[src/rtl/i2s_rx.sv]
// I2S slave receiver: syncs BCLK/LRCK/DATA into clk, deframes L/R words and presents stereo pairs.
// Pair valid SYNC_STAGES+3 clk after the last right bit is sampled; an unaccepted pair is overwritten and flagged.
module i2s_rx #(
    parameter int DATA_W      = 16,
    parameter int SYNC_STAGES = 2
) (
    input  logic              clk,
    input  logic              reset,
    input  logic              i2s_bclk,
    input  logic              i2s_lrck,
    input  logic              i2s_data,
    output logic [DATA_W-1:0] left_out,
    output logic [DATA_W-1:0] right_out,
    output logic              valid_out,
    input  logic              ready_in,
    output logic              overrun_out,
    output logic              frame_err_out
);

    localparam int CNT_W = $clog2(DATA_W + 1);
    localparam logic [CNT_W-1:0] CNT_FULL = CNT_W'(DATA_W);
    localparam logic [CNT_W-1:0] CNT_LAST = CNT_W'(DATA_W - 1);

    typedef enum logic [1:0] {HUNT, LEFT, RIGHT} state_t;

    logic [SYNC_STAGES-1:0] r_bclk_sync;
    logic [SYNC_STAGES-1:0] r_lrck_sync;
    logic [SYNC_STAGES-1:0] r_data_sync;
    logic                   r_bclk_prev;
    logic                   r_rise;
    logic                   r_lrck_q;
    logic                   r_data_q;
    logic                   r_lrck_prev;

    state_t                 r_state;
    state_t                 w_state_nxt;
    logic [CNT_W-1:0]       r_bit_cnt;
    logic [DATA_W-1:0]      r_shift;
    logic [DATA_W-1:0]      r_left_hold;
    logic [DATA_W-1:0]      r_right_hold;
    logic                   r_left_ok;
    logic                   r_commit;

    logic                   w_bclk_s;
    logic                   w_lrck_s;
    logic                   w_data_s;
    logic                   w_boundary;
    logic                   w_clear;
    logic                   w_shift_en;
    logic                   w_word_done;
    logic                   w_frame_err;
    logic [DATA_W-1:0]      w_shift_nxt;

    assign w_bclk_s    = r_bclk_sync[SYNC_STAGES-1];
    assign w_lrck_s    = r_lrck_sync[SYNC_STAGES-1];
    assign w_data_s    = r_data_sync[SYNC_STAGES-1];
    assign w_boundary  = (r_lrck_q != r_lrck_prev);
    assign w_shift_nxt = {r_shift[DATA_W-2:0], r_data_q};

    // Rise strobe is registered, so lrck/data are retimed with it to stay aligned.
    always_ff @(posedge clk or negedge reset) begin
        if (!reset) begin
            r_bclk_sync <= '0;
            r_lrck_sync <= '0;
            r_data_sync <= '0;
            r_bclk_prev <= 1'b0;
            r_rise      <= 1'b0;
            r_lrck_q    <= 1'b0;
            r_data_q    <= 1'b0;
        end else begin
            r_bclk_sync <= {r_bclk_sync[SYNC_STAGES-2:0], i2s_bclk};
            r_lrck_sync <= {r_lrck_sync[SYNC_STAGES-2:0], i2s_lrck};
            r_data_sync <= {r_data_sync[SYNC_STAGES-2:0], i2s_data};
            r_bclk_prev <= w_bclk_s;
            r_rise      <= w_bclk_s & ~r_bclk_prev;
            r_lrck_q    <= w_lrck_s;
            r_data_q    <= w_data_s;
        end
    end

    always_ff @(posedge clk or negedge reset) begin
        if (!reset) begin
            r_state <= HUNT;
        end else begin
            r_state <= w_state_nxt;
        end
    end

    always_comb begin
        w_state_nxt = r_state;
        w_clear     = 1'b0;
        w_shift_en  = 1'b0;
        w_word_done = 1'b0;
        w_frame_err = 1'b0;
        if (r_rise) begin
            case (r_state)
                HUNT: begin
                    if (!r_lrck_q && r_lrck_prev) begin
                        w_state_nxt = LEFT;
                        w_clear     = 1'b1;
                    end
                end
                default: begin
                    if (w_boundary) begin
                        // This rise carries the previous slot's LSB, which is dropped.
                        w_clear     = 1'b1;
                        w_frame_err = (r_bit_cnt != CNT_FULL);
                        w_state_nxt = r_lrck_q ? RIGHT : LEFT;
                    end else if (r_bit_cnt != CNT_FULL) begin
                        w_shift_en  = 1'b1;
                        w_word_done = (r_bit_cnt == CNT_LAST);
                    end
                end
            endcase
        end
    end

    always_ff @(posedge clk or negedge reset) begin
        if (!reset) begin
            r_lrck_prev   <= 1'b0;
            r_bit_cnt     <= '0;
            r_shift       <= '0;
            r_left_hold   <= '0;
            r_right_hold  <= '0;
            r_left_ok     <= 1'b0;
            r_commit      <= 1'b0;
            frame_err_out <= 1'b0;
        end else begin
            r_commit      <= 1'b0;
            frame_err_out <= w_frame_err;
            if (r_rise) begin
                r_lrck_prev <= r_lrck_q;
            end
            if (w_clear) begin
                r_bit_cnt <= '0;
                r_shift   <= '0;
            end else if (w_shift_en) begin
                r_bit_cnt <= r_bit_cnt + 1'b1;
                r_shift   <= w_shift_nxt;
            end
            if (w_frame_err) begin
                r_left_ok <= 1'b0;
            end
            if (w_word_done) begin
                if (r_state == LEFT) begin
                    r_left_hold <= w_shift_nxt;
                    r_left_ok   <= 1'b1;
                end else begin
                    r_right_hold <= w_shift_nxt;
                    if (r_left_ok) begin
                        r_commit  <= 1'b1;
                        r_left_ok <= 1'b0;
                    end
                end
            end
        end
    end

    always_ff @(posedge clk or negedge reset) begin
        if (!reset) begin
            left_out    <= '0;
            right_out   <= '0;
            valid_out   <= 1'b0;
            overrun_out <= 1'b0;
        end else begin
            overrun_out <= 1'b0;
            if (r_commit) begin
                left_out    <= r_left_hold;
                right_out   <= r_right_hold;
                valid_out   <= 1'b1;
                overrun_out <= valid_out & ~ready_in;
            end else if (valid_out && ready_in) begin
                valid_out <= 1'b0;
            end
        end
    end

endmodule

[config.mk]
export PLATFORM = asap7
export DESIGN_NAME = i2s_rx
export DESIGN_NICKNAME = d
export VERILOG_FILES = /design/src/rtl/i2s_rx.sv
export SDC_FILE = /design/constraint.sdc
export NUM_CORES = 1
export LEC_CHECK = 0
export BUFFER_PORTS_ARGS = -buffer_cell BUFx2_ASAP7_75t_R
export CELL_PAD_IN_SITES_DETAIL_PLACEMENT = 0
export CELL_PAD_IN_SITES_GLOBAL_PLACEMENT = 1
export CORE_AREA = 1 1 12.3 12.5
export CORNER = BC
export CTS_BUF_LIST = BUFx4_ASAP7_75t_R BUFx8_ASAP7_75t_R
export DETAILED_ROUTE_END_ITERATION = 7
export DIE_AREA = 0 0 13.3 13.5
export GPL_TIMING_DRIVEN = 1
export PLACE_DENSITY = 0.8
export RECOVER_POWER = 100
export SLEW_MARGIN = 20
export SYNTH_ARGS = -nofsm -noshare
export SYNTH_HDL_FRONTEND = slang
export SYNTH_SLANG_ARGS = --single-unit
[constraint.sdc]
# times in ps, capacitances in fF
create_clock -name clk -period 270 [get_ports clk]
set_input_delay 13.5 -clock clk [delete_from_list [all_inputs] [get_ports clk]]
set_output_delay 13.5 -clock clk [all_outputs]
set_load 0.5 [all_outputs]
==> impl_metrics.tcl, run 1 <==
set metrics [dict create \
    synth.most_common_cell "DFFASRHQNx1" \
    synth_cell_types 28 \
    critPathLaunchType "flip-flop" \
    netlist_instances 392 \
    r2r_slack_ps 30 \
    synth_commonest_cells "DFFASRHQNx1 (102), INVx1 (83), NAND2x1 (36)" \
    seq_area_um2 38.7 \
    drt_first_pass_iters 4 \
    fp.dieW_um 13.3 \
    cts_tree "done" \
    hold_viol_final 0 \
    slew-limit-headroom 0.623 \
    grt_pass1_vias 3547 \
    finClkSkew_ps 4.26 \
    track_usage 0.0712 \
    clk_path_buf_depth 2 \
    fin_area_um2 75.6 \
    arrival_ps 276 \
    synthesis.area_um2 63.9 \
    grt_pass1_wl_um 1660 \
    antenna_cells 0 \
    grt-ovfl-total 0 \
    grt_max_degree 38 \
    pin_count 41 \
    cts_resized 0 \
    clkTransAtPathRegs_ps 21 \
    ir_worst_vdd_uv 5440 \
    ctsRootBufferMaster "BUFx4" \
    vias 3685 \
    core_area_um2 127 \
    yosys.area.top_type "DFFASRHQNx1" \
    io_buffer_count 40 \
    power_density_mw_per_mm2 10500 \
    place.gp.congestion 0.512 \
    yosysSeqAreaShare 0.605 \
    power.total_uw 794 \
    drive_gt1_frac 0.287 \
    crit_type "reg2reg" \
    setup-violations-final 0 \
    drc 0 \
    die_area_um2 180 \
    wl_um 973 \
    dp_hpwl_um 663 \
    numClockSinks 102 \
    start_util 0.502 \
    cap_violations 0 \
    fin_crit_sh 0.890 \
    synth_flop_cell "DFFASRHQNx1" \
    fp.dieH_um 13.5 \
    hold_path.class "in2async" \
    drt-initial-drc-count 58 \
    h-tree-depth 3 \
    cp.required_ps 306 \
    p_leak_nw 33.5 \
    clk-insertion-delay-late_ps 50 \
    ant_nets 0 \
    area_delta_synth_final_pct 18.3 \
    worst_pin_slew_ps 121 \
    yosysWarningCount 1 \
    synth_area_leaders "DFFASRHQNx1 (60%), AOI21x1 (5.8%), INVx1 (5.7%)" \
    fmax_mhz 4160 \
    ys_ff_latch 102 \
    cts_buffers 9 \
    std_cell_rows 42 \
    multi_input_area_um2 19.7 \
    synth_top_area_share 0.605 \
    drv_slew 0 \
    period_minus_slack_ps 240 \
    wl_per_cell_um 1.52 \
    num-nets-final 559 \
    avgSynthCellArea_um2 0.163 \
    placed_cell_area_um2 72.7 \
    synthArstFlopShare 1.00 \
    fillers 702 \
    rsz0062_at_grt "no" \
    cp_max_fo 16 \
    vias_per_cell 5.74 \
    fin_tns_setup_ps 0 \
    outcome "complete, no violations" \
    worstSetupEndpointType "flip-flop" \
    postCtsSetupRepairBufs 0 \
]
metrics by stage:
stage / hold slack [ps] / cells / util / setup slack [ps]
3_3_place_gp: 14.6 / 608 / 0.571 / 56.2
3_5_place_dp: 14.6 / 608 / 0.571 / 53.2
5_1_grt: 5.12 / 642 / 0.594 / 23.9
6_report: 5.39 / 642 / 0.594 / 29.8
4_1_cts: 5.19 / 642 / 0.595 / 51.0
2_1_floorplan: -3.40 / 493 / - / 63.8
power breakdown:
group          total, mW  internal, mW  switching (mW)  leakage (nW)
clock              0.321         0.132           0.189          1.33
sequential         0.381         0.356          0.0251          10.4
combinational     0.0920        0.0328          0.0591          21.8
routing by layer:
layer / routed length (um) / GRT usage / vias to the layer above
M2: 377 / 0.154 / 2073
M1: - / - / 1427
M5: 30 / 0.0235 / 0
M4: 56 / 0.0216 / 40
M6: 0 / 0 / 0
M3: 509 / 0.150 / 145
M7: 0 / 0 / -
placed cells by master, fill, tap and decap left out:
cell,count
DFFASRHQNx1,102
INVx1,83
AND2x4,10
INVx5,2
NOR2x1,5
OA211x2,2
NAND2x1,36
NAND2x2,1
OAI22x1,15
AND2x2,25
AO21x1,8
AO22x1,1
BUFx8,2
TIEHIx1,102
OR3x1,4
OAI21x1,3
OR4x1,3
AOI21x1,32
OR3x2,1
AND3x1,3
INVx3,2
AND4x1,1
XOR2x2,1
OR2x2,2
BUFx4,10
BUFx3,3
OA21x2,35
BUFx2,64
worst paths after layout:
kind,start,to,cells past startpoint
worst max-delay path,r_bit_cnt[1]$_DFFE_PN0P_,r_left_hold[9]$_DFFE_PN0P_,5
worst min-delay path,reset,overrun_out$_DFF_PN0_,3
worst max register to register,r_bit_cnt[1]$_DFFE_PN0P_,r_left_hold[9]$_DFFE_PN0P_,5
worst min register to register,r_data_sync[1]$_DFF_PN0_,r_data_q$_DFF_PN0_,1
max in group asynchronous,reset,r_right_hold[14]$_DFFE_PN0P_,3
min in group clk,i2s_data,r_data_sync[0]$_DFF_PN0_,5
logic make-up after synthesis:
logic type	after synthesis	synth area share
flops	102	0.605
buf+inv	101	0.0851
compound gates	96	0.171
simple gates	91	0.136
xor+xnor	1	0.00251
other cells	1	0.000684
final cells by class:
class	instances	share of cell area
multi-input cells	188	0.261
clock buffers	12	0.0181
well taps	84	0.0324
tie cells	102	0.0590
repair buffers	67	0.0652
flip-flops and latches	102	0.511
inverters	83	0.0480
clock inverters	4	0.00463
registers in the layout, indices dropped and copies added, names as in the netlist, 5 cells and up:
name          flops
left_out         16
r_right_hold     16
r_shift          15
r_bit_cnt         5
right_out        16
r_left_hold      16
repair_timing:
| item | 4_1_cts | 5_1_grt |
|---|---|---|
| endpoints found under the setup margin | 0 | 0 |
| endpoints found under the hold margin | 33 | 0 |
| hold buffers | 18 | 0 |
worst max-delay path: stages (launching register included):
cell and delay (ps):
DFFASRHQNx1 56, OR4x1 33, OR4x1 32, OR3x1 62, AND2x4 30, AOI21x1 9
(Power assumes the default switching activity.)
==> inputs of run 2 (changes only) <==
==> config.mk (replaced) <==
export PLATFORM = asap7
export DESIGN_NAME = i2s_rx
export DESIGN_NICKNAME = d
export VERILOG_FILES = /design/src/rtl/i2s_rx.sv
export SDC_FILE = /design/constraint.sdc
export NUM_CORES = 1
export LEC_CHECK = 0
export CELL_PAD_IN_SITES_DETAIL_PLACEMENT = 0
export CELL_PAD_IN_SITES_GLOBAL_PLACEMENT = 1
export CORE_AREA = 1 1 15.7 15.9
export CORNER = BC
export CTS_BUF_LIST = BUFx4_ASAP7_75t_R BUFx8_ASAP7_75t_R
export DETAILED_ROUTE_END_ITERATION = 7
export DIE_AREA = 0 0 16.7 16.9
export DONT_BUFFER_PORTS = 1
export GPL_TIMING_DRIVEN = 0
export PLACE_DENSITY = 0.49
export RECOVER_POWER = 100
export SLEW_MARGIN = 20
export SYNTH_ARGS = -nofsm -noshare
export SYNTH_HDL_FRONTEND = slang
export SYNTH_SLANG_ARGS = --single-unit
==> impl_metrics.tcl, run 2 (same netlist as run 1, synthesis figures left out) <==
set metrics [dict create \
    outcome "complete, no violations" \
    ir_worst_vdd_uv 2890 \
    drt_first_pass_iters 3 \
    fp.dieW_um 16.7 \
    p_leak_nw 31.8 \
    ctsRootBufferMaster "BUFx4" \
    num-nets-final 535 \
    multi_input_area_um2 19.2 \
    fin_tns_setup_ps 0 \
    instances_no_fill 642 \
    cap_violations 0 \
    drt-initial-drc-count 47 \
    clk_path_buf_depth 2 \
    ant_nets 0 \
    cp.required_ps 305 \
    h-tree-depth 3 \
    vias_per_cell 5.67 \
    use_m2 0.123 \
    worstSetupEndpointType "flip-flop" \
    wl_um 1140 \
    fmax_mhz 4210 \
    start_util 0.300 \
    finClkSkew_ps 3.43 \
    clk-insertion-delay-late_ps 49 \
    use_m3 0.0970 \
    arrival_ps 272 \
    drc 0 \
    area_delta_synth_final_pct 16.4 \
    r2r_slack_ps 33 \
    grt_pass1_wl_um 1840 \
    numClockSinks 102 \
    clkTransAtPathRegs_ps 22 \
    hold_viol_final 0 \
    gr-max-usage-layer "M2" \
    pin_count 41 \
    drv_slew 0 \
    fp.dieH_um 16.9 \
    wl_per_cell_um 1.77 \
    cts_tree "done" \
    die_area_um2 282 \
    std_cell_rows 54 \
    io_buffer_count 0 \
    track_usage 0.0522 \
    grt_max_degree 61 \
    place_inst 601 \
    power_density_mw_per_mm2 11000 \
    drive_gt1_frac 0.253 \
    grt-ovfl-total 0 \
    crit_type "reg2reg" \
    worst_pin_slew_ps 204 \
    cts_buffers 9 \
    place.gp.congestion 0.517 \
    setup_ws_ps 32.6 \
    cp_max_fo 10 \
    antenna_cells 0 \
    pre_cts_ws_ps 48.9 \
    seq_area_um2 38.7 \
    critPathLaunchType "flip-flop" \
    m4_usage 0.0153 \
    slew-limit-headroom 0.361 \
    fin_crit_sh 0.879 \
    period_minus_slack_ps 237 \
    setup-violations-final 0 \
    dp_hpwl_um 737 \
    hold_path.class "in2reg" \
    grt_pass1_vias 3463 \
    vias 3643 \
    fillers 1086 \
    mostFrequentLayoutCells "DFFASRHQNx1 (102), TIEHIx1 (102), INVx1 (83)" \
    core_area_um2 213 \
    rsz0062_at_grt "no" \
]
run 2: changes by cell type in the layout (fill, tap and decap cells not counted), sizes merged:
cell,delta
BUF,-22
INV,-2
run 2: routing by layer:
metal / routed length, um / share of wire
M6: 0 / 0
M5: 38 / 0.033
M2: 513 / 0.45
M3: 531 / 0.47
M4: 55 / 0.048
M7: 0 / 0
run 2: worst paths after layout:
check / startpoint / to / cells past startpoint
worst min-delay path: ready_in / valid_out$_DFFE_PN0P_ / 5
worst min register to register: r_bclk_sync[0]$_DFF_PN0_ / r_bclk_sync[1]$_DFF_PN0_ / 1
min in group asynchronous: reset / r_left_hold[1]$_DFFE_PN0P_ / 4
max in group asynchronous: reset / left_out[9]$_DFFE_PN0P_ / 5
worst max-delay path: r_lrck_q$_DFF_PN0_ / r_shift[11]$_DFFE_PN0P_ / 7
worst max register to register: r_lrck_q$_DFF_PN0_ / r_shift[11]$_DFFE_PN0P_ / 7
run 2: area by class of cell:
cell class                      count  share of cell area
Buffer                             18              0.0223
Clock buffer                       14              0.0231
Inverter                           83              0.0488
Clock inverter                      2             0.00215
Multi-Input combinational cell    188               0.257
Timing Repair Buffer               25              0.0245
Tap cell                          108              0.0423
Sequential cell                   102               0.519
Tie cell                          102              0.0599
run 2: what timing repair did:
item | CTS | global route
setup buffers | 0 | 0
hold endpoints to repair | 107 | 0
hold buffers | 25 | 0
run 2: through the flow:
stage / instance area (um2) / hold WS [ps] / total power, mW / util
after global placement: 71.5 / 3.57 / 0.470 / 0.335
after global routing: 74.4 / 0.429 / 0.855 / 0.349
after CTS: 75.3 / 0.195 / 0.837 / 0.353
after floorplan: 68.3 / -3.40 / 0.462 / -
final: 74.4 / 3.95 / 0.822 / 0.349
after detailed placement: 71.5 / 3.58 / 0.470 / 0.335
run 2: report_power, final:
| part | internal (mW) | switching (mW) |
|---|---|---|
| clock | 0.159 | 0.190 |
| sequential | 0.356 | 0.0241 |
| combinational | 0.0332 | 0.0597 |
run 2: critical path, stage by stage, from the launching register on:
cell	delay, ps
DFFASRHQNx1	60
XOR2x2	35
OR2x2	21
AO21x1	13
BUFx3	21
NAND2x1	26
BUFx4f	29
OAI22x1	13
==> inputs of run 3 (changes only) <==
--- a/config.mk
+++ b/config.mk
@@ -13,8 +13,9 @@
 export DETAILED_ROUTE_END_ITERATION = 7
 export DIE_AREA = 0 0 16.7 16.9
 export DONT_BUFFER_PORTS = 1
+export GPL_ROUTABILITY_DRIVEN = 0
 export GPL_TIMING_DRIVEN = 0
-export PLACE_DENSITY = 0.49
+export PLACE_DENSITY_LB_ADDON = 0.25
 export RECOVER_POWER = 100
 export SLEW_MARGIN = 20
 export SYNTH_ARGS = -nofsm -noshare
==> impl_metrics.tcl, run 3 (same netlist as run 1, synthesis figures left out) <==
set metrics [dict create \
    grt-ovfl-total 0 \
    cap_violations 1 \
    rsz0062_at_grt "no" \
    arrival_ps 278 \
    mostFrequentLayoutCells "DFFASRHQNx1 (102), TIEHIx1 (102), INVx1 (83)" \
    hold_path.class "in2reg" \
    cts_buffers 9 \
    cts_tree "done" \
    place_inst 601 \
    core_area_um2 213 \
    die_area_um2 282 \
    grt_max_degree 103 \
    r2r_slack_ps 28 \
    placed_cell_area_um2 71.5 \
    outcome "finished, violations left" \
    drv_slew 103 \
    num-nets-final 535 \
    final_util 0.350 \
    setup_ws_ps 28.1 \
    fin_tns_setup_ps 0 \
    ctsRootBufferMaster "BUFx4" \
    vias_per_cell 5.64 \
    grt_pass1_vias 3519 \
    power.total_uw 794 \
    hold_viol_final 0 \
    wl_um 1050 \
    dp_hpwl_um 707 \
    area_delta_synth_final_pct 16.8 \
    drc 0 \
    critPathLaunchType "flip-flop" \
    vias 3624 \
    fillers 1054 \
    fin_crit_sh 0.896 \
    period_minus_slack_ps 242 \
    finClkSkew_ps 4.92 \
    instances_no_fill 642 \
    grt_pass1_wl_um 1760 \
    ant_nets 0 \
    power_density_mw_per_mm2 10600 \
    worst_pin_slew_ps 346 \
    pre_cts_ws_ps 49.5 \
    cp.required_ps 306 \
    violations "capacitance limit, slew limit" \
    ir_worst_vdd_uv 3420 \
    antenna_cells 0 \
    h-tree-depth 3 \
    clk-insertion-delay-late_ps 52 \
    clk_path_buf_depth 2 \
    drive_gt1_frac 0.253 \
    setup-violations-final 0 \
    hold_ws_ps 6.30 \
    start_util 0.300 \
    io_buffer_count 0 \
    fmax_mhz 4130 \
    fp.dieH_um 16.9 \
    std_cell_rows 54 \
    numClockSinks 102 \
    crit_type "reg2reg" \
    worstSetupEndpointType "flip-flop" \
    cp_max_fo 10 \
    drt_first_pass_iters 2 \
    fin_area_um2 74.6 \
    p_leak_nw 31.6 \
    slew-limit-headroom -0.0818 \
    track_usage 0.0483 \
    pin_count 41 \
    clkTransAtPathRegs_ps 24 \
    wl_per_cell_um 1.64 \
    fp.dieW_um 16.7 \
    drt-initial-drc-count 59 \
]
## run 3: cell count changes in the layout (fill, tap and decap cells not counted), sizes merged
| cell | before | now |
|---|---|---|
| CKINVDC | 0 | 2 |
| BUF | 57 | 53 |
| INV | 85 | 87 |
## run 3: worst max-delay path, cell delays in order (launching register included)
cell and delay, ps:
DFFASRHQNx1 60, XOR2x2 35, OR2x2 21, AO21x1 13, BUFx2 25, NAND2x1 27
BUFx4f 29, OAI22x1 13
## run 3: routing by layer
layer,up-vias,GRT usage,wire (um)
M7,-,0,0
M6,0,0,0
M5,0,0.0150,29
M4,28,0.0159,60
M3,102,0.0921,502
M2,2115,0.114,459
M1,1379,-,-
## run 3: area by class of cell
class                   instances  area (um2)  share of cell area
multi-input cells             188        19.2               0.257
inverters                      83        3.63              0.0486
clock inverters                 6        1.06              0.0143
flip-flops and latches        102        38.7               0.518
well taps                     108        3.15              0.0422
tie cells                     102        4.46              0.0598
clock buffers                  10        1.02              0.0137
plain buffers                  18        1.63              0.0219
repair buffers                 25        1.85              0.0248
## run 3: report_power, final
group	switching, mW	total, mW	internal [mW]
registers	0.0240	0.380	0.356
logic	0.0591	0.0921	0.0330
clock network	0.213	0.322	0.109
## run 3: what timing repair did
item | CTS | global route
setup buffers | 0 | 0
endpoints found under the hold margin | 107 | 0
hold buffers | 25 | 0
## run 3: final timing paths
path,from,to,cells after the start
worst max-delay path,r_lrck_q$_DFF_PN0_,r_shift[14]$_DFFE_PN0P_,7
worst min-delay path,i2s_bclk,r_bclk_sync[0]$_DFF_PN0_,5
worst max register to register,r_lrck_q$_DFF_PN0_,r_shift[14]$_DFFE_PN0P_,7
worst min register to register,r_bclk_sync[1]$_DFF_PN0_,r_bclk_prev$_DFF_PN0_,1
max in group asynchronous,reset,r_right_hold[11]$_DFFE_PN0P_,4
min in group asynchronous,reset,r_data_sync[0]$_DFF_PN0_,4
